## src/rtl/stoch_pkg.sv

```systemverilog
// Shared types and helpers for the stochastic-to-binary decode path.
package stoch_pkg;

    localparam int unsigned S2B_BIN_LEN = 4;

    typedef enum logic [1:0] {
        S2B_IDLE = 2'd0,
        S2B_RUN  = 2'd1,
        S2B_DONE = 2'd2
    } s2b_state_t;

    // One full period of a maximal-length LFSR of the given width.
    function automatic int unsigned win_len(input int unsigned bin_len);
        return (32'd1 << bin_len) - 32'd1;
    endfunction

endpackage

```

## src/rtl/s2b_window_cnt.sv

```systemverilog
// Accepted-bit counter for one conversion window; flags the final bit of the window.
module s2b_window_cnt
    import stoch_pkg::*;
#(
    parameter int unsigned BIN_LEN = S2B_BIN_LEN,
    parameter int unsigned WIN_LEN = win_len(BIN_LEN)
) (
    input  logic clock,
    input  logic reset_n,
    input  logic enable,
    input  logic clear,
    input  logic inc,
    output logic last_bit_c
);

    logic [BIN_LEN-1:0] r_count;

    // Stops at WIN_LEN because the FSM leaves RUN on the last bit.
    always_ff @(posedge clock or negedge reset_n) begin
        if (!reset_n) begin
            r_count <= '0;
        end else if (enable) begin
            if (clear) begin
                r_count <= '0;
            end else if (inc) begin
                r_count <= r_count + BIN_LEN'(1);
            end
        end
    end

    assign last_bit_c = inc && (r_count == BIN_LEN'(WIN_LEN - 1));

endmodule

```

## src/rtl/stoch_to_bin.sv

```systemverilog
// Stochastic-to-binary converter: accumulates a serial bitstream over one LFSR period
// in unipolar or bipolar encoding and hands the result out via valid/ready.
module stoch_to_bin
    import stoch_pkg::*;
#(
    parameter int unsigned BIN_LEN = S2B_BIN_LEN,
    parameter int unsigned WIN_LEN = win_len(BIN_LEN)
) (
    input  logic               clock,
    input  logic               reset_n,
    input  logic               enable,
    input  logic               start,
    input  logic               bipolar,
    input  logic               bit_in,
    input  logic               bit_valid,
    output logic               busy,
    output logic [BIN_LEN:0]   out_val,
    output logic               out_valid,
    input  logic               out_ready
);

    localparam int unsigned ACC_W = BIN_LEN + 1;

    s2b_state_t         r_state;
    s2b_state_t         w_next_state;
    logic               r_busy;
    logic               r_out_valid;
    logic               r_bipolar;
    logic [ACC_W-1:0]   r_acc;
    logic [ACC_W-1:0]   r_out_val;
    logic [ACC_W-1:0]   w_delta;
    logic [ACC_W-1:0]   w_acc_sum;
    logic               w_clear;
    logic               w_inc;
    logic               w_last_bit;

    s2b_window_cnt #(
        .BIN_LEN (BIN_LEN),
        .WIN_LEN (WIN_LEN)
    ) u_window_cnt (
        .clock      (clock),
        .reset_n    (reset_n),
        .enable     (enable),
        .clear      (w_clear),
        .inc        (w_inc),
        .last_bit_c (w_last_bit)
    );

    // Bipolar maps a 0 to -1 so the sum is ones minus zeros.
    always_comb begin
        w_delta = '0;
        if (bit_in) begin
            w_delta = ACC_W'(1);
        end else if (r_bipolar) begin
            w_delta = '1;
        end
    end

    assign w_acc_sum = r_acc + w_delta;

    always_comb begin
        w_next_state = r_state;
        w_clear      = 1'b0;
        w_inc        = 1'b0;
        case (r_state)
            S2B_IDLE: begin
                if (start) begin
                    w_next_state = S2B_RUN;
                    w_clear      = 1'b1;
                end
            end
            S2B_RUN: begin
                if (bit_valid) begin
                    w_inc = 1'b1;
                    if (w_last_bit) begin
                        w_next_state = S2B_DONE;
                    end
                end
            end
            S2B_DONE: begin
                if (out_ready) begin
                    if (start) begin
                        w_next_state = S2B_RUN;
                        w_clear      = 1'b1;
                    end else begin
                        w_next_state = S2B_IDLE;
                    end
                end
            end
            default: begin
                w_next_state = S2B_IDLE;
            end
        endcase
    end

    always_ff @(posedge clock or negedge reset_n) begin
        if (!reset_n) begin
            r_state     <= S2B_IDLE;
            r_busy      <= 1'b0;
            r_out_valid <= 1'b0;
            r_bipolar   <= 1'b0;
            r_acc       <= '0;
            r_out_val   <= '0;
        end else if (enable) begin
            r_state     <= w_next_state;
            r_busy      <= (w_next_state == S2B_RUN);
            r_out_valid <= (w_next_state == S2B_DONE);
            if (w_clear) begin
                r_acc     <= '0;
                r_bipolar <= bipolar;
            end else if (w_inc) begin
                r_acc <= w_acc_sum;
            end
            if (w_inc && w_last_bit) begin
                r_out_val <= w_acc_sum;
            end
        end
    end

    assign busy      = r_busy;
    assign out_valid = r_out_valid;
    assign out_val   = r_out_val;

endmodule

```

## config.mk

```make
export PLATFORM = asap7
export DESIGN_NAME = stoch_to_bin
export DESIGN_NICKNAME = d
export VERILOG_FILES = /design/src/rtl/stoch_pkg.sv /design/src/rtl/s2b_window_cnt.sv /design/src/rtl/stoch_to_bin.sv
export SDC_FILE = /design/constraint.sdc
export NUM_CORES = 1
export LEC_CHECK = 0
export ABC_AREA = 0
export BUFFER_PORTS_ARGS = -buffer_cell BUFx2_ASAP7_75t_R
export CAP_MARGIN = 5
export CORE_MARGIN = 1
export CORE_UTILIZATION = 59
export CORNER = BC
export CTS_BUF_LIST = BUFx4_ASAP7_75t_R BUFx8_ASAP7_75t_R
export DETAILED_ROUTE_END_ITERATION = 16
export GPL_TIMING_DRIVEN = 0
export PLACE_DENSITY = 0.83
export SLEW_MARGIN = 20
export SYNTH_ARGS = -nofsm -noshare
export SYNTH_HDL_FRONTEND = slang
export SYNTH_SLANG_ARGS = --single-unit
```

## constraint.sdc

```tcl
# times in ps, capacitances in fF
create_clock -name clock -period 231 [get_ports clock]
set_input_delay 23.1 -clock clock [delete_from_list [all_inputs] [get_ports clock]]
set_output_delay 23.1 -clock clock [all_outputs]
set_load 1 [all_outputs]
```

# Word-level counts from Yosys, hierarchy flattened
# Cells that the tools add are included.
# totals
out_inout_bits	7
wordCells	38
input_bits	8
reg_bits	19
# classes
n_eq_ne	5
addsub	2
mux	17
n_reduce_logical	7
# op_table
op	n
$mux W5	4
$mux W2	4
$mux W4	2
$pmux W2 S3	1
$reduce_and A2 Y1	3
$add A5 B5 Y5	1
$mux W1	5
$add A4 B1 Y4 const B	1
$eq A2 B1 Y1 const B	2
$eq A2 B2 Y1 const B	2
$eq A4 B4 Y1 const B	1
$logic_and A1 B1 Y1	2
$logic_not A2 Y1	1
$pmux W1 S2	1
$reduce_bool A2 Y1	1

# Logic depth before layout (Yosys ltp)
# Gate-level depths: netlist of the first run.
# depth
word_depth	7
mapped_depth	7
depth_no_buf	7

# Hierarchy
# Synthesis of the first run repeated with hierarchy kept, for this count alone.
# unflattened
cells_unflattened	113
hier_area_um2	15.324
# modules_own_cells
module	area_per_inst_um2	seq_area_each_um2	cells_per_inst	n_inst
stoch_to_bin	11.751	4.928	86	1
s2b_window_cnt	3.572	1.516	27	1

# Worst setup path after synthesis of the first run
# OpenSTA, ideal clock, no wires.
# synth_path
path_type	reg-to-reg
startpoint	register r_bipolar
endpoint	register r_acc[4]
setup_ps	14.9
path_stages_with_launch	8
slack_ps	35.6
required_ps	216.1
path_buffers	0
arrival_ps	180.5
period_less_slack_ps	195.4
cell_sequence	DFFASRHQNx1 > NOR2x1 > INVx1 > FAx1 > INVx1 > OR4x1 > NAND2x1 > AO221x1
# synth_via
elab_chain_cells	5
# synth_lines
element	line	text
start: declaration	stoch_to_bin.sv:28	logic r_bipolar;
start signal: assignment	stoch_to_bin.sv:110	r_bipolar <= bipolar;
$mux W5	stoch_to_bin.sv:54	end else if (r_bipolar) begin
$mux W5	stoch_to_bin.sv:52	if (bit_in) begin
$add A5 B5 Y5	stoch_to_bin.sv:59	assign w_acc_sum = r_acc + w_delta;
$mux W5	stoch_to_bin.sv:111	end else if (w_inc) begin
$mux W5	stoch_to_bin.sv:108	if (w_clear) begin
end signal: assignment	stoch_to_bin.sv:112	r_acc <= w_acc_sum;
end: declaration	stoch_to_bin.sv:29	logic [ACC_W-1:0] r_acc;
# No other way between the ends. The select of a mux whose other input is x is not followed.
# A chain may end at the register's enable or synchronous reset.

# Worst setup path in the final report of the first run
# Ends and elaborated chain as after synthesis.

==> results of run 1 <==
## through the flow
stage | power, mW | hold slack (ps)
floorplan | 0.439 | 6.20
global placement | 0.474 | 29.7
detailed placement | 0.480 | 29.8
CTS | 0.555 | 2.05
global route | 0.575 | 2.18
finish | 0.555 | 1.69
## cells by family (layout without fill, tap and decap cells)
| logic type | Yosys count | count (layout) |
|---|---|---|
| AO/OA/AOI/OAI | 32 | 32 |
| flip-flops | 17 | 17 |
| AND/OR/NAND/NOR | 31 | 31 |
| adder cells (fa/ha/maj) | 1 | 1 |
| XOR/XNOR | 4 | 4 |
| other | 1 | 17 |
| buffers and inverters | 19 | 39 |
## cells in the mapped netlist, types with 2 or more instances
cell	instances
OAI21x1_ASAP7_75t_R	6
AO21x1_ASAP7_75t_R	9
AND4x1_ASAP7_75t_R	4
AND2x2_ASAP7_75t_R	4
DFFASRHQNx1_ASAP7_75t_R	17
OR3x1_ASAP7_75t_R	2
OA21x2_ASAP7_75t_R	9
OR5x1_ASAP7_75t_R	2
INVx1_ASAP7_75t_R	16
NAND2x1_ASAP7_75t_R	5
XNOR2x2_ASAP7_75t_R	3
NOR2x1_ASAP7_75t_R	7
AND3x1_ASAP7_75t_R	3
OA211x2_ASAP7_75t_R	3
AO221x1_ASAP7_75t_R	2
## worst reg2reg max path, delay by kind of cell (launching register included)
kind / cells / stage delay [ps]
buffers and inverters: 2 / 24
AO/OA/AOI/OAI: 1 / 21
AND/OR/NAND/NOR: 3 / 70
flip-flops: 1 / 55
adder cells (fa/ha/maj): 1 / 29
## area by class of cell
| cell class | count | area (um^2) | share of cell area, % |
|---|---|---|---|
| buffer | 2 | 0.219 | 1.20 |
| inverter | 17 | 0.802 | 4.39 |
| multi-input combinational | 68 | 7.42 | 40.7 |
| tie | 17 | 0.744 | 4.07 |
| tap | 36 | 1.05 | 5.75 |
| timing repair buffer | 16 | 1.17 | 6.39 |
| sequential | 17 | 6.44 | 35.3 |
| clock buffer | 4 | 0.408 | 2.24 |
## flip-flops by register name, indices dropped and copies added (netlist names)
name                  count
busy                      1
out_val                   5
r_acc                     5
r_bipolar                 1
r_state                   1
u_window_cnt.r_count      4
## power groups by stage
| stage | combinational (mW) | sequential (mW) | clock (mW) |
|---|---|---|---|
| after floorplan | 0.230 | 0.209 | 0 |
| final | 0.268 | 0.212 | 0.0744 |
| after CTS | 0.268 | 0.212 | 0.0755 |
| after detailed placement | 0.266 | 0.214 | 0 |
| after global routing | 0.281 | 0.214 | 0.0792 |
| after global placement | 0.261 | 0.213 | 0 |
## worst paths after layout
path,from,to,slack [ps],depth (start not counted)
worst max-delay path,r_bipolar,r_acc[4],19,7
worst min-delay path,reset_n,out_val[3],2,2
worst max register to register,r_bipolar,r_acc[4],19,7
worst min register to register,out_val[4],out_val[4],46,1
max in group asynchronous,reset_n,r_acc[2],219,2
min in group clock,out_ready,r_state[1],7,3
## cells in the final DEF (no fill, tap or decap)
cell type / Yosys / layout
FAx1_ASAP7_75t_R: 1 / 1
AND3x1_ASAP7_75t_R: 3 / 3
AND4x1_ASAP7_75t_R: 4 / 4
AND2x2_ASAP7_75t_R: 4 / 4
OAI21x1_ASAP7_75t_R: 6 / 6
AND4x2_ASAP7_75t_R: 1 / 1
OR5x1_ASAP7_75t_R: 2 / 2
XNOR2x2_ASAP7_75t_R: 3 / 3
AO221x1_ASAP7_75t_R: 2 / 2
BUFx6f_ASAP7_75t_R: 1 / 1
AND5x1_ASAP7_75t_R: 1 / 1
TIEHIx1_ASAP7_75t_R: 1 / 17
OR4x1_ASAP7_75t_R: 1 / 1
NAND2x1_ASAP7_75t_R: 5 / 5
DFFASRHQNx1_ASAP7_75t_R: 17 / 17
BUFx2_ASAP7_75t_R: 1 / 17
AO22x1_ASAP7_75t_R: 1 / 1
OR3x1_ASAP7_75t_R: 2 / 2
INVx5_ASAP7_75t_R: 1 / 1
BUFx4_ASAP7_75t_R: 0 / 4
NOR2x1_ASAP7_75t_R: 7 / 7
INVx1_ASAP7_75t_R: 16 / 16
OA21x2_ASAP7_75t_R: 9 / 9
XOR2x2_ASAP7_75t_R: 1 / 1
AOI221x1_ASAP7_75t_R: 1 / 1
OA31x2_ASAP7_75t_R: 1 / 1
OA211x2_ASAP7_75t_R: 3 / 3
NOR3x1_ASAP7_75t_R: 1 / 1
AO21x1_ASAP7_75t_R: 9 / 9
## metal layers
layer  track usage, %  routed length (um)  vias to the layer above
M5               2.24                  10                        0
M2               14.7                  95                      594
M1                  -                   -                      417
M6                  0                   0                        0
M4               1.68                  16                       15
M7                  0                   0                        -
M3               14.5                 134                       53
## timing repair
item	in CTS	in global routing
hold buffers	2	0
hold endpoints to repair	18	0
setup buffers	0	0
setup endpoints to repair	0	0
==> metrics.txt, run 1 <==
# TYPE chip_impl_metric gauge
chip_impl_info{name="status",value="finished, final reports clean"} 1
chip_impl_metric{name="finalWorstSetupSlack",unit="ps"} 19.2
chip_impl_info{name="critPathTopFamily",value="simple AND/OR/NAND/NOR gates"} 1
chip_impl_metric{name="yosys.area_share.xor_xnor",unit="%"} 4.30
chip_impl_metric{name="cellLeakagePower",unit="nW"} 8.80
chip_impl_metric{name="wire_per_inst",unit="um"} 1.45
chip_impl_metric{name="global_route_wire_length_before_repair",unit="um"} 445
chip_impl_metric{name="post-route-drc-count",unit=""} 0
chip_impl_metric{name="clock-skew-final",unit="ps"} 1.76
chip_impl_metric{name="finalCoreUtilization",unit="%"} 75.6
chip_impl_metric{name="fin_crit_sh",unit="%"} 91.7
chip_impl_metric{name="worstPathArrival",unit="ps"} 236
chip_impl_metric{name="cts-resized-gates",unit=""} 0
chip_impl_metric{name="final_period_minus_worst_setup_slack",unit="ps"} 212
chip_impl_metric{name="post_route_cells_drive_above_1_share",unit="%"} 31.9
chip_impl_info{name="yosysTopAreaCell",value="DFFASRHQNx1_ASAP7_75t_R"} 1
chip_impl_metric{name="cts-htree-levels",unit=""} 1
chip_impl_metric{name="crit_required",unit="ps"} 255
chip_impl_metric{name="grtUsageTotal",unit="%"} 6.81
chip_impl_metric{name="clock_input_transition_at_the_sequential_cells_of_the_worst_setup_and_hold_paths",unit="ps"} 15
chip_impl_metric{name="yosys.cell_types.count",unit=""} 28
chip_impl_metric{name="count_of_nets_left_with_antenna_violations_after_detail_routing",unit=""} 0
chip_impl_info{name="cts_root_buf",value="BUFx4_ASAP7_75t_R"} 1
chip_impl_metric{name="maxSlewViolCount",unit=""} 0
chip_impl_metric{name="gp_congestion",unit=""} 0.515
chip_impl_metric{name="synth-compound-area-share",unit="%"} 24.1
chip_impl_metric{name="vias_in_the_first_global_route",unit=""} 1045
chip_impl_metric{name="vdd.ir_drop.worst",unit="mV"} 9.82
chip_impl_metric{name="antenna_cells",unit=""} 0
chip_impl_metric{name="finalHoldViolations",unit=""} 0
chip_impl_metric{name="placement_rows",unit=""} 18
chip_impl_metric{name="setup-violations-final",unit=""} 0
chip_impl_info{name="hold_path.class",value="in -> async"} 1
chip_impl_metric{name="psw",unit="mW"} 0.207
chip_impl_info{name="worst_setup_path_start_kind",value="flip-flop"} 1
chip_impl_metric{name="critical_path_peak_fanout",unit=""} 5
chip_impl_metric{name="comb_power_share",unit="%"} 48.4
chip_impl_info{name="dominant_combinational_cell_family_by_area_after_synthesis",value="compound AO/OA/AOI/OAI gates"} 1
chip_impl_metric{name="dpl.cell_count",unit=""} 171
chip_impl_metric{name="cts_num_sinks",unit=""} 17
chip_impl_info{name="rsz_0062_raised_after_global_routing",value="no"} 1
chip_impl_metric{name="synth.avg_cell_area",unit="um^2"} 0.142
chip_impl_metric{name="power.share.clock",unit="%"} 13.4
chip_impl_metric{name="stdcell_area",unit="um^2"} 18.3
chip_impl_info{name="clock_tree_from_tritoncts",value="built"} 1
chip_impl_metric{name="timing.slew.headroom",unit="%"} 83.0
chip_impl_metric{name="yosys_warnings",unit=""} 1
chip_impl_metric{name="clock_path_buffers",unit=""} 2
chip_impl_metric{name="dpl_worst_slack",unit="ps"} 24.6
chip_impl_info{name="ys.flop_type",value="DFFASRHQNx1_ASAP7_75t_R"} 1
chip_impl_metric{name="number_of_primary_i_o_pins",unit=""} 15
chip_impl_metric{name="dr_total_vias",unit=""} 1079
chip_impl_info{name="synth_top_cells_by_area",value="DFFASRHQNx1_ASAP7_75t_R 43%, OA21x2_ASAP7_75t_R 6.2%, AO21x1_ASAP7_75t_R 5.3%"} 1
chip_impl_metric{name="insertion_delay",unit="ps"} 37
chip_impl_metric{name="final.setup.tns",unit="ps"} 0
chip_impl_metric{name="num-fill-cells",unit=""} 126
chip_impl_metric{name="yosys.area_share.adder",unit="%"} 1.37
chip_impl_metric{name="post_layout_nonfiller_instances",unit=""} 177
chip_impl_metric{name="seq_area_frac_synth",unit="%"} 43.2
chip_impl_metric{name="timing.critical_path.slowest_cell_delay",unit="ps"} 55
chip_impl_metric{name="ff_latch_count_synth",unit=""} 17
chip_impl_metric{name="pin_count_of_the_biggest_net_entering_global_routing",unit=""} 18
chip_impl_metric{name="dr.pass1.iters",unit=""} 3
chip_impl_info{name="critPathMostFrequentCell",value="INVx1_ASAP7_75t_R"} 1
chip_impl_metric{name="area_of_the_die",unit="um^2"} 49.4
chip_impl_info{name="crit_slowest_cell",value="DFFASRHQNx1_ASAP7_75t_R"} 1
chip_impl_metric{name="gr_ovfl_total",unit=""} 0
chip_impl_metric{name="cp_num_buf_inv",unit=""} 2
chip_impl_metric{name="drv_cap",unit=""} 0
chip_impl_metric{name="power.density_cell_area",unit="nW/um^2"} 30400
chip_impl_metric{name="synthesis.area",unit="um^2"} 14.9
chip_impl_metric{name="synth.top_cell.area_share",unit="%"} 43.2
chip_impl_metric{name="place.detailed.hpwl",unit="um"} 201
chip_impl_metric{name="netlist_instances",unit=""} 105
chip_impl_metric{name="clock.fmax",unit="MHz"} 4720
chip_impl_metric{name="switching_share",unit="%"} 37.4
chip_impl_metric{name="placedInstanceArea",unit="um^2"} 17.7
chip_impl_metric{name="cts-buffers-inserted",unit=""} 3
chip_impl_metric{name="dr.first_iter.drc_count",unit=""} 30
chip_impl_metric{name="nNetsFinal",unit=""} 151
chip_impl_metric{name="drt-total-wl",unit="um"} 256
chip_impl_metric{name="die_outline_height",unit="um"} 7.03
chip_impl_metric{name="cellInternalPower",unit="mW"} 0.347
chip_impl_metric{name="tightest_slew",unit="ps"} 54.3
chip_impl_metric{name="flow.area_growth_from_synthesis",unit="%"} 22.3
chip_impl_metric{name="floorplan.initialDensity",unit="%"} 61.8
chip_impl_info{name="crit_chain",value="NOR2x1 > INVx1 > FAx1 > INVx1 > OR4x1 > NAND2x1 > AO221x1"} 1
chip_impl_metric{name="port_buffers",unit=""} 14
chip_impl_metric{name="power_frac_seq",unit="%"} 38.2
chip_impl_metric{name="drt-vias-per-instance",unit=""} 6.10
chip_impl_info{name="worstSetupEndpointType",value="flip-flop"} 1
chip_impl_info{name="timing.setup.critical_path_class",value="reg -> reg"} 1
chip_impl_metric{name="yosys.area_share.simple",unit="%"} 19.9
chip_impl_metric{name="synth_async_sr_flop_share",unit="%"} 100
chip_impl_metric{name="core_region",unit="um^2"} 24.1
chip_impl_metric{name="die_width",unit="um"} 7.03
Note: power is estimated with default switching activity, not from simulation.
==> run 2: changes to the inputs <==
--- a/config.mk
+++ b/config.mk
@@ -15,6 +15,7 @@
 export DETAILED_ROUTE_END_ITERATION = 16
 export GPL_TIMING_DRIVEN = 0
 export PLACE_DENSITY = 0.83
+export SETUP_SLACK_MARGIN = 30.0
 export SLEW_MARGIN = 20
 export SYNTH_ARGS = -nofsm -noshare
 export SYNTH_HDL_FRONTEND = slang
==> run 2 against run 1 <==
Net effect: utilization rose by 1.5 points; count of clock-buffer cells in the layout is the same; highest routed layer unchanged; clock power is essentially flat; fmax grew 9.2%; largest power group unchanged.
==> metrics.txt, run 2 (same netlist as run 1, synthesis figures left out) <==
# TYPE chip_impl_metric gauge
chip_impl_info{name="status",value="finished, final reports clean"} 1
chip_impl_info{name="setup.worst_path.end",value="r_acc[4]"} 1
chip_impl_info{name="crit_chain",value="NOR2x1 > INVx2 > FAx1 > INVx1 > OR4x1 > NAND2x1 > AO221x1"} 1
chip_impl_metric{name="clock.fmax",unit="MHz"} 5160
chip_impl_metric{name="vdd.ir_drop.worst",unit="mV"} 9.91
chip_impl_metric{name="flow.area_growth_from_synthesis",unit="%"} 24.7
chip_impl_metric{name="critical_path_peak_fanout",unit=""} 4
chip_impl_metric{name="wire_per_inst",unit="um"} 1.42
chip_impl_metric{name="gp_congestion",unit=""} 0.515
chip_impl_info{name="critPathTopFamily",value="simple AND/OR/NAND/NOR gates"} 1
chip_impl_metric{name="power.share.clock",unit="%"} 13.1
chip_impl_info{name="timing.setup.critical_path_class",value="reg -> reg"} 1
chip_impl_metric{name="antenna_cells",unit=""} 0
chip_impl_metric{name="worst_r2r_path_depth",unit=""} 7
chip_impl_metric{name="gr_ovfl_total",unit=""} 0
chip_impl_info{name="worstSetupEndpointType",value="flip-flop"} 1
chip_impl_metric{name="die_width",unit="um"} 7.03
chip_impl_metric{name="drt-vias-per-instance",unit=""} 6.01
chip_impl_metric{name="drv_cap",unit=""} 0
chip_impl_metric{name="vias_in_the_first_global_route",unit=""} 1058
chip_impl_metric{name="placedInstanceArea",unit="um^2"} 17.7
chip_impl_metric{name="area_of_the_die",unit="um^2"} 49.4
chip_impl_metric{name="core_region",unit="um^2"} 24.1
chip_impl_metric{name="timing.reg2reg.setup_slack",unit="ps"} 37
chip_impl_info{name="cts_root_buf",value="BUFx4_ASAP7_75t_R"} 1
chip_impl_metric{name="psw",unit="mW"} 0.211
chip_impl_metric{name="fin_crit_sh",unit="%"} 84.0
chip_impl_metric{name="power_frac_seq",unit="%"} 37.0
chip_impl_metric{name="cts-buffers-inserted",unit=""} 3
chip_impl_info{name="regToRegStartpoint",value="r_bipolar"} 1
chip_impl_metric{name="p_total",unit="mW"} 0.570
chip_impl_metric{name="clock-skew-final",unit="ps"} 1.83
chip_impl_metric{name="setup-violations-final",unit=""} 0
chip_impl_metric{name="nNetsFinal",unit=""} 155
chip_impl_metric{name="cellInternalPower",unit="mW"} 0.359
chip_impl_metric{name="drt-total-wl",unit="um"} 257
chip_impl_metric{name="count_of_nets_left_with_antenna_violations_after_detail_routing",unit=""} 0
chip_impl_metric{name="port_buffers",unit=""} 14
chip_impl_metric{name="post_route_cells_drive_above_1_share",unit="%"} 34.5
chip_impl_metric{name="power.density_cell_area",unit="nW/um^2"} 30600
chip_impl_metric{name="post-route-drc-count",unit=""} 0
chip_impl_metric{name="timing.slew.headroom",unit="%"} 83.1
chip_impl_metric{name="dr.pass1.iters",unit=""} 3
chip_impl_metric{name="insertion_delay",unit="ps"} 38
chip_impl_metric{name="global_route_wire_length_before_repair",unit="um"} 448
chip_impl_metric{name="tightest_slew",unit="ps"} 54.2
chip_impl_info{name="most-common-layout-cells",value="17 x BUFx2_ASAP7_75t_R, 17 x DFFASRHQNx1_ASAP7_75t_R, 17 x TIEHIx1_ASAP7_75t_R"} 1
chip_impl_metric{name="dpl_worst_slack",unit="ps"} 24.6
chip_impl_info{name="crit_slowest_cell",value="DFFASRHQNx1_ASAP7_75t_R"} 1
chip_impl_metric{name="worstPathArrival",unit="ps"} 218
chip_impl_metric{name="stdcell_area",unit="um^2"} 18.6
chip_impl_metric{name="finalHoldViolations",unit=""} 0
chip_impl_info{name="rsz_0062_raised_after_global_routing",value="no"} 1
chip_impl_metric{name="dr_total_vias",unit=""} 1088
chip_impl_metric{name="cts_num_sinks",unit=""} 17
chip_impl_metric{name="place.detailed.hpwl",unit="um"} 201
chip_impl_metric{name="clock_input_transition_at_the_sequential_cells_of_the_worst_setup_and_hold_paths",unit="ps"} 15
chip_impl_info{name="worst_setup_path_start_kind",value="flip-flop"} 1
chip_impl_metric{name="pin_count_of_the_biggest_net_entering_global_routing",unit=""} 18
chip_impl_metric{name="maxSlewViolCount",unit=""} 0
chip_impl_metric{name="floorplan.initialDensity",unit="%"} 61.8
chip_impl_metric{name="cts-htree-levels",unit=""} 1
chip_impl_info{name="hold_path.class",value="in -> async"} 1
chip_impl_metric{name="switching_share",unit="%"} 37.0
chip_impl_metric{name="grtUsageTotal",unit="%"} 6.85
chip_impl_metric{name="final_period_minus_worst_setup_slack",unit="ps"} 194
chip_impl_info{name="clock_tree_from_tritoncts",value="built"} 1
chip_impl_metric{name="timing.critical_path.slowest_cell_delay",unit="ps"} 52
chip_impl_metric{name="die_outline_height",unit="um"} 7.03
chip_impl_metric{name="crit_required",unit="ps"} 255
chip_impl_metric{name="number_of_primary_i_o_pins",unit=""} 15
chip_impl_metric{name="finalWorstSetupSlack",unit="ps"} 37.1
chip_impl_info{name="critical_path.reg2reg.endpoint",value="r_acc[4]"} 1
chip_impl_metric{name="dr.first_iter.drc_count",unit=""} 36
chip_impl_metric{name="cellLeakagePower",unit="nW"} 9.09
chip_impl_metric{name="final.setup.tns",unit="ps"} 0
chip_impl_metric{name="cp_num_buf_inv",unit=""} 2
chip_impl_info{name="cp_startpoint",value="r_bipolar"} 1
chip_impl_metric{name="clock_path_buffers",unit=""} 2
chip_impl_metric{name="comb_power_share",unit="%"} 50.0
chip_impl_metric{name="worstSetupPathDepth",unit=""} 7
chip_impl_metric{name="placement_rows",unit=""} 18
-- run 2: cell count changes in the layout (fill, tap and decap cells not counted), sizes merged --
cell | before | now
BUF | 22 | 26
-- run 2: stage by stage --
| stage | std cells | utilization (%) | hold slack (ps) |
|---|---|---|---|
| 2_1_floorplan | 121 | - | 6.20 |
| 3_3_place_gp | 171 | 73.3 | 29.7 |
| 3_5_place_dp | 171 | 73.3 | 29.8 |
| 4_1_cts | 179 | 76.3 | 2.05 |
| 5_1_grt | 181 | 77.1 | 2.18 |
| 6_report | 181 | 77.1 | 1.62 |
-- run 2: how the worst min path moves through the flow --
stage,slack [ps],from,cells past startpoint,endpoint
floorplan,6,reset_n,0,busy
global placement,30,reset_n,1,r_state[1]
detailed placement,30,reset_n,1,r_state[1]
CTS,2,reset_n,2,out_val[3]
global route,2,reset_n,2,out_val[3]
finish,2,reset_n,2,out_val[3]
-- run 2: repair_timing --
action,4_1_cts,5_1_grt
hold buffers,2,0
pin swaps,2,5
setup buffers,2,2
hold endpoints to repair,18,0
resized for setup,0,1
setup endpoints to repair,2,2
-- run 2: layout make-up --
| cell class | count | area (um^2) |
|---|---|---|
| timing repair buffer | 20 | 1.52 |
| tie | 17 | 0.744 |
| sequential | 17 | 6.44 |
| buffer | 2 | 0.219 |
| inverter | 17 | 0.816 |
| fill | 118 | 5.53 |
| clock buffer | 4 | 0.408 |
| tap | 36 | 1.05 |
| multi-input combinational | 68 | 7.42 |
-- run 2: layer usage --
metal	share of wire, %	wire length, um	global-route usage (%)
M7	0	0	0
M3	52	134	14.6
M4	7.8	20	1.68
M6	0	0	0
M5	3.9	10	2.24
M2	36	92	14.9
-- run 2: power groups by stage --
stage               combinational (mW)  sequential [mW]  clock, mW
floorplan                        0.230            0.209          0
CTS                              0.276            0.211     0.0755
finish                           0.285            0.211     0.0745
global placement                 0.261            0.213          0
global route                     0.297            0.213     0.0792
detailed placement               0.266            0.214          0
==> run 3: changes to the inputs <==
--- a/config.mk
+++ b/config.mk
@@ -8,13 +8,14 @@
 export ABC_AREA = 0
 export BUFFER_PORTS_ARGS = -buffer_cell BUFx2_ASAP7_75t_R
 export CAP_MARGIN = 5
+export CORE_ASPECT_RATIO = 0.6
 export CORE_MARGIN = 1
-export CORE_UTILIZATION = 59
+export CORE_UTILIZATION = 53
 export CORNER = BC
 export CTS_BUF_LIST = BUFx4_ASAP7_75t_R BUFx8_ASAP7_75t_R
 export DETAILED_ROUTE_END_ITERATION = 16
 export GPL_TIMING_DRIVEN = 0
-export PLACE_DENSITY = 0.83
+export PLACE_DENSITY = 0.78
 export SETUP_SLACK_MARGIN = 30.0
 export SLEW_MARGIN = 20
 export SYNTH_ARGS = -nofsm -noshare
==> constraint.sdc (replaced) <==
# times in ps, capacitances in fF
create_clock -name clock -period 169 [get_ports clock]
set_input_delay 16.9 -clock clock [delete_from_list [all_inputs] [get_ports clock]]
set_output_delay 16.9 -clock clock [all_outputs]
set_load 1 [all_outputs]
==> run 3 against run 2 <==
Net effect: the flow now finishes with violations (setup timing); combinational power grew 60%; die area grew 9.4%; count of clock-buffer cells in the layout is the same; sequential cell count is the same; cell count grew 3.3%; fmax grew 1.2%; cell area grew 8.1%; first-iteration DRC count shrank 36%; critical path depth shrank 1; worst setup slack lost 60 ps; power grew 49%; via count grew 12%.
==> metrics.txt, run 3 (same netlist as run 1, synthesis figures left out) <==
# TYPE chip_impl_metric gauge
chip_impl_info{name="status",value="finished, violations left"} 1
chip_impl_info{name="failing_checks",value="setup timing"} 1
chip_impl_metric{name="port_buffers",unit=""} 14
chip_impl_metric{name="clock-skew-final",unit="ps"} 1.62
chip_impl_metric{name="drt-vias-per-instance",unit=""} 6.49
chip_impl_metric{name="critical_path_peak_fanout",unit=""} 4
chip_impl_metric{name="grtUsageTotal",unit="%"} 8.01
chip_impl_metric{name="placement_rows",unit=""} 14
chip_impl_metric{name="drt-total-wl",unit="um"} 317
chip_impl_info{name="most-common-layout-cells",value="17 x BUFx2_ASAP7_75t_R, 17 x DFFASRHQNx1_ASAP7_75t_R, 17 x TIEHIx1_ASAP7_75t_R"} 1
chip_impl_metric{name="nNetsFinal",unit=""} 169
chip_impl_info{name="setup.worst_path.end",value="r_acc[4]"} 1
chip_impl_metric{name="dr_total_vias",unit=""} 1214
chip_impl_metric{name="crit_required",unit="ps"} 194
chip_impl_metric{name="timing.critical_path.slowest_cell_delay",unit="ps"} 52
chip_impl_info{name="timing.setup.critical_path_class",value="reg -> reg"} 1
chip_impl_metric{name="clock_path_buffers",unit=""} 2
chip_impl_metric{name="worstPathArrival",unit="ps"} 217
chip_impl_metric{name="drv_cap",unit=""} 0
chip_impl_metric{name="timing.slew.headroom",unit="%"} 83.0
chip_impl_metric{name="min_delay_path_depth",unit=""} 3
chip_impl_metric{name="count_of_nets_left_with_antenna_violations_after_detail_routing",unit=""} 0
chip_impl_metric{name="maxSlewViolCount",unit=""} 0
chip_impl_info{name="crit_chain",value="NOR2x1 > INVx2 > FAx1 > OR5x1 > NAND2x1 > AO221x1"} 1
chip_impl_metric{name="flow.area_growth_from_synthesis",unit="%"} 34.9
chip_impl_metric{name="number_of_primary_i_o_pins",unit=""} 15
chip_impl_metric{name="floorplan.initialDensity",unit="%"} 58.1
chip_impl_metric{name="tightest_slew",unit="ps"} 54.5
chip_impl_info{name="worstSetupEndpointType",value="flip-flop"} 1
chip_impl_metric{name="p_total",unit="mW"} 0.846
chip_impl_metric{name="insertion_delay",unit="ps"} 38
chip_impl_metric{name="wire_per_inst",unit="um"} 1.70
chip_impl_info{name="worst_setup_path_start_kind",value="flip-flop"} 1
chip_impl_info{name="maxUsedRoutingLayer",value="M5"} 1
chip_impl_metric{name="cts-htree-levels",unit=""} 1
chip_impl_metric{name="vias_in_the_first_global_route",unit=""} 1119
chip_impl_metric{name="fin_crit_sh",unit="%"} 113
chip_impl_metric{name="area_of_the_die",unit="um^2"} 54.1
chip_impl_metric{name="timing.reg2reg.setup_slack",unit="ps"} -23
chip_impl_info{name="hold_path.class",value="in -> reg"} 1
chip_impl_info{name="cts_root_buf",value="BUFx4_ASAP7_75t_R"} 1
chip_impl_metric{name="finalWorstSetupSlack",unit="ps"} -22.6
chip_impl_info{name="clock_tree_from_tritoncts",value="built"} 1
chip_impl_metric{name="die_width",unit="um"} 8.85
chip_impl_metric{name="place.detailed.hpwl",unit="um"} 214
chip_impl_metric{name="pin_count_of_the_biggest_net_entering_global_routing",unit=""} 18
chip_impl_metric{name="final.setup.tns",unit="ps"} -75.8
chip_impl_metric{name="dr.first_iter.drc_count",unit=""} 23
chip_impl_metric{name="post_route_cells_drive_above_1_share",unit="%"} 44.0
chip_impl_metric{name="clock_input_transition_at_the_sequential_cells_of_the_worst_setup_and_hold_paths",unit="ps"} 15
chip_impl_metric{name="hold-worst-slack",unit="ps"} 2.22
chip_impl_info{name="critical_path.reg2reg.endpoint",value="r_acc[4]"} 1
chip_impl_metric{name="vdd.ir_drop.worst",unit="mV"} 8.07
chip_impl_metric{name="post-route-drc-count",unit=""} 0
chip_impl_metric{name="cts-buffers-inserted",unit=""} 3
chip_impl_metric{name="core_region",unit="um^2"} 25.7
chip_impl_metric{name="wl_m3",unit="um"} 145
chip_impl_metric{name="antenna_cells",unit=""} 0
chip_impl_metric{name="final_period_minus_worst_setup_slack",unit="ps"} 192
chip_impl_metric{name="wl_m4",unit="um"} 47
chip_impl_info{name="regToRegStartpoint",value="r_bipolar"} 1
chip_impl_metric{name="setup-violations-final",unit=""} 6
chip_impl_metric{name="cts_num_sinks",unit=""} 17
chip_impl_info{name="crit_slowest_cell",value="DFFASRHQNx1_ASAP7_75t_R"} 1
chip_impl_metric{name="global_route_wire_length_before_repair",unit="um"} 534
chip_impl_metric{name="finalHoldViolations",unit=""} 0
chip_impl_metric{name="clock.fmax",unit="MHz"} 5220
chip_impl_info{name="cp_startpoint",value="r_bipolar"} 1
chip_impl_metric{name="gp_congestion",unit=""} 0.520
chip_impl_metric{name="worst_r2r_path_depth",unit=""} 6
chip_impl_metric{name="cellLeakagePower",unit="nW"} 11.5
chip_impl_metric{name="die_outline_height",unit="um"} 6.11
chip_impl_metric{name="power.density_cell_area",unit="nW/um^2"} 42000
chip_impl_metric{name="dr.pass1.iters",unit=""} 2
chip_impl_metric{name="gr_ovfl_total",unit=""} 0
chip_impl_metric{name="m2_layer_wirelength_in_the_final_routing",unit="um"} 117
chip_impl_info{name="rsz_0062_raised_after_global_routing",value="yes"} 1
-- run 3: repair_timing --
item	in CTS	in global routing
pin swaps	11	3
cloned	1	0
hold endpoints to repair	19	0
resized for setup	14	0
setup buffers	12	3
setup endpoints to repair	18	19
hold buffers	4	0
-- run 3: area by class of cell --
class                      count  area (um^2)
tap                           28        0.816
fill                         116         5.58
timing repair buffer          34         3.03
tie                           17        0.744
buffer                         2        0.219
multi-input combinational     68         7.64
sequential                    17         6.44
inverter                      17        0.831
clock buffer                   4        0.408
-- run 3: worst min path at each step --
| stage | startpoint | end | slack [ps] |
|---|---|---|---|
| 3_3_place_gp | reset_n | out_val[1] | 24 |
| 6_report | enable | busy | 2 |
| 2_1_floorplan | reset_n | busy | -0.003 |
| 3_5_place_dp | reset_n | out_val[1] | 24 |
| 4_1_cts | enable | busy | 2 |
| 5_1_grt | enable | busy | 3 |
-- run 3: power by group --
part | switching, mW | total, mW | internal [mW]
logic | 0.203 | 0.457 | 0.254
clock network | 0.0480 | 0.105 | 0.0565
registers | 0.0632 | 0.285 | 0.222
-- run 3: routing by layer --
layer / track usage (%) / vias to the layer above
M1: - / 453
M2: 18.5 / 657
M3: 16.1 / 97
M4: 2.98 / 7
M5: 1.21 / 0
M6: 0 / 0
M7: 0 / -
-- run 3: critical path, delay by kind of cell, from the launching register on --
kind | cells | cell delay (ps)
compound gates | 1 | 19
simple gates | 3 | 75
flops | 1 | 52
buf+inv | 1 | 10
fa+ha+maj | 1 | 22
-- run 3: metrics by stage --
step,utilization (%),instance area [um^2],worst slack [ps],cells
floorplan,-,15.8,-20.2,121
global placement,68.5,17.6,-28.8,163
detailed placement,68.5,17.6,-32.4,163
CTS,77.3,19.9,-18.2,184
global route,78.3,20.1,-28.9,187
finish,78.3,20.1,-22.6,187
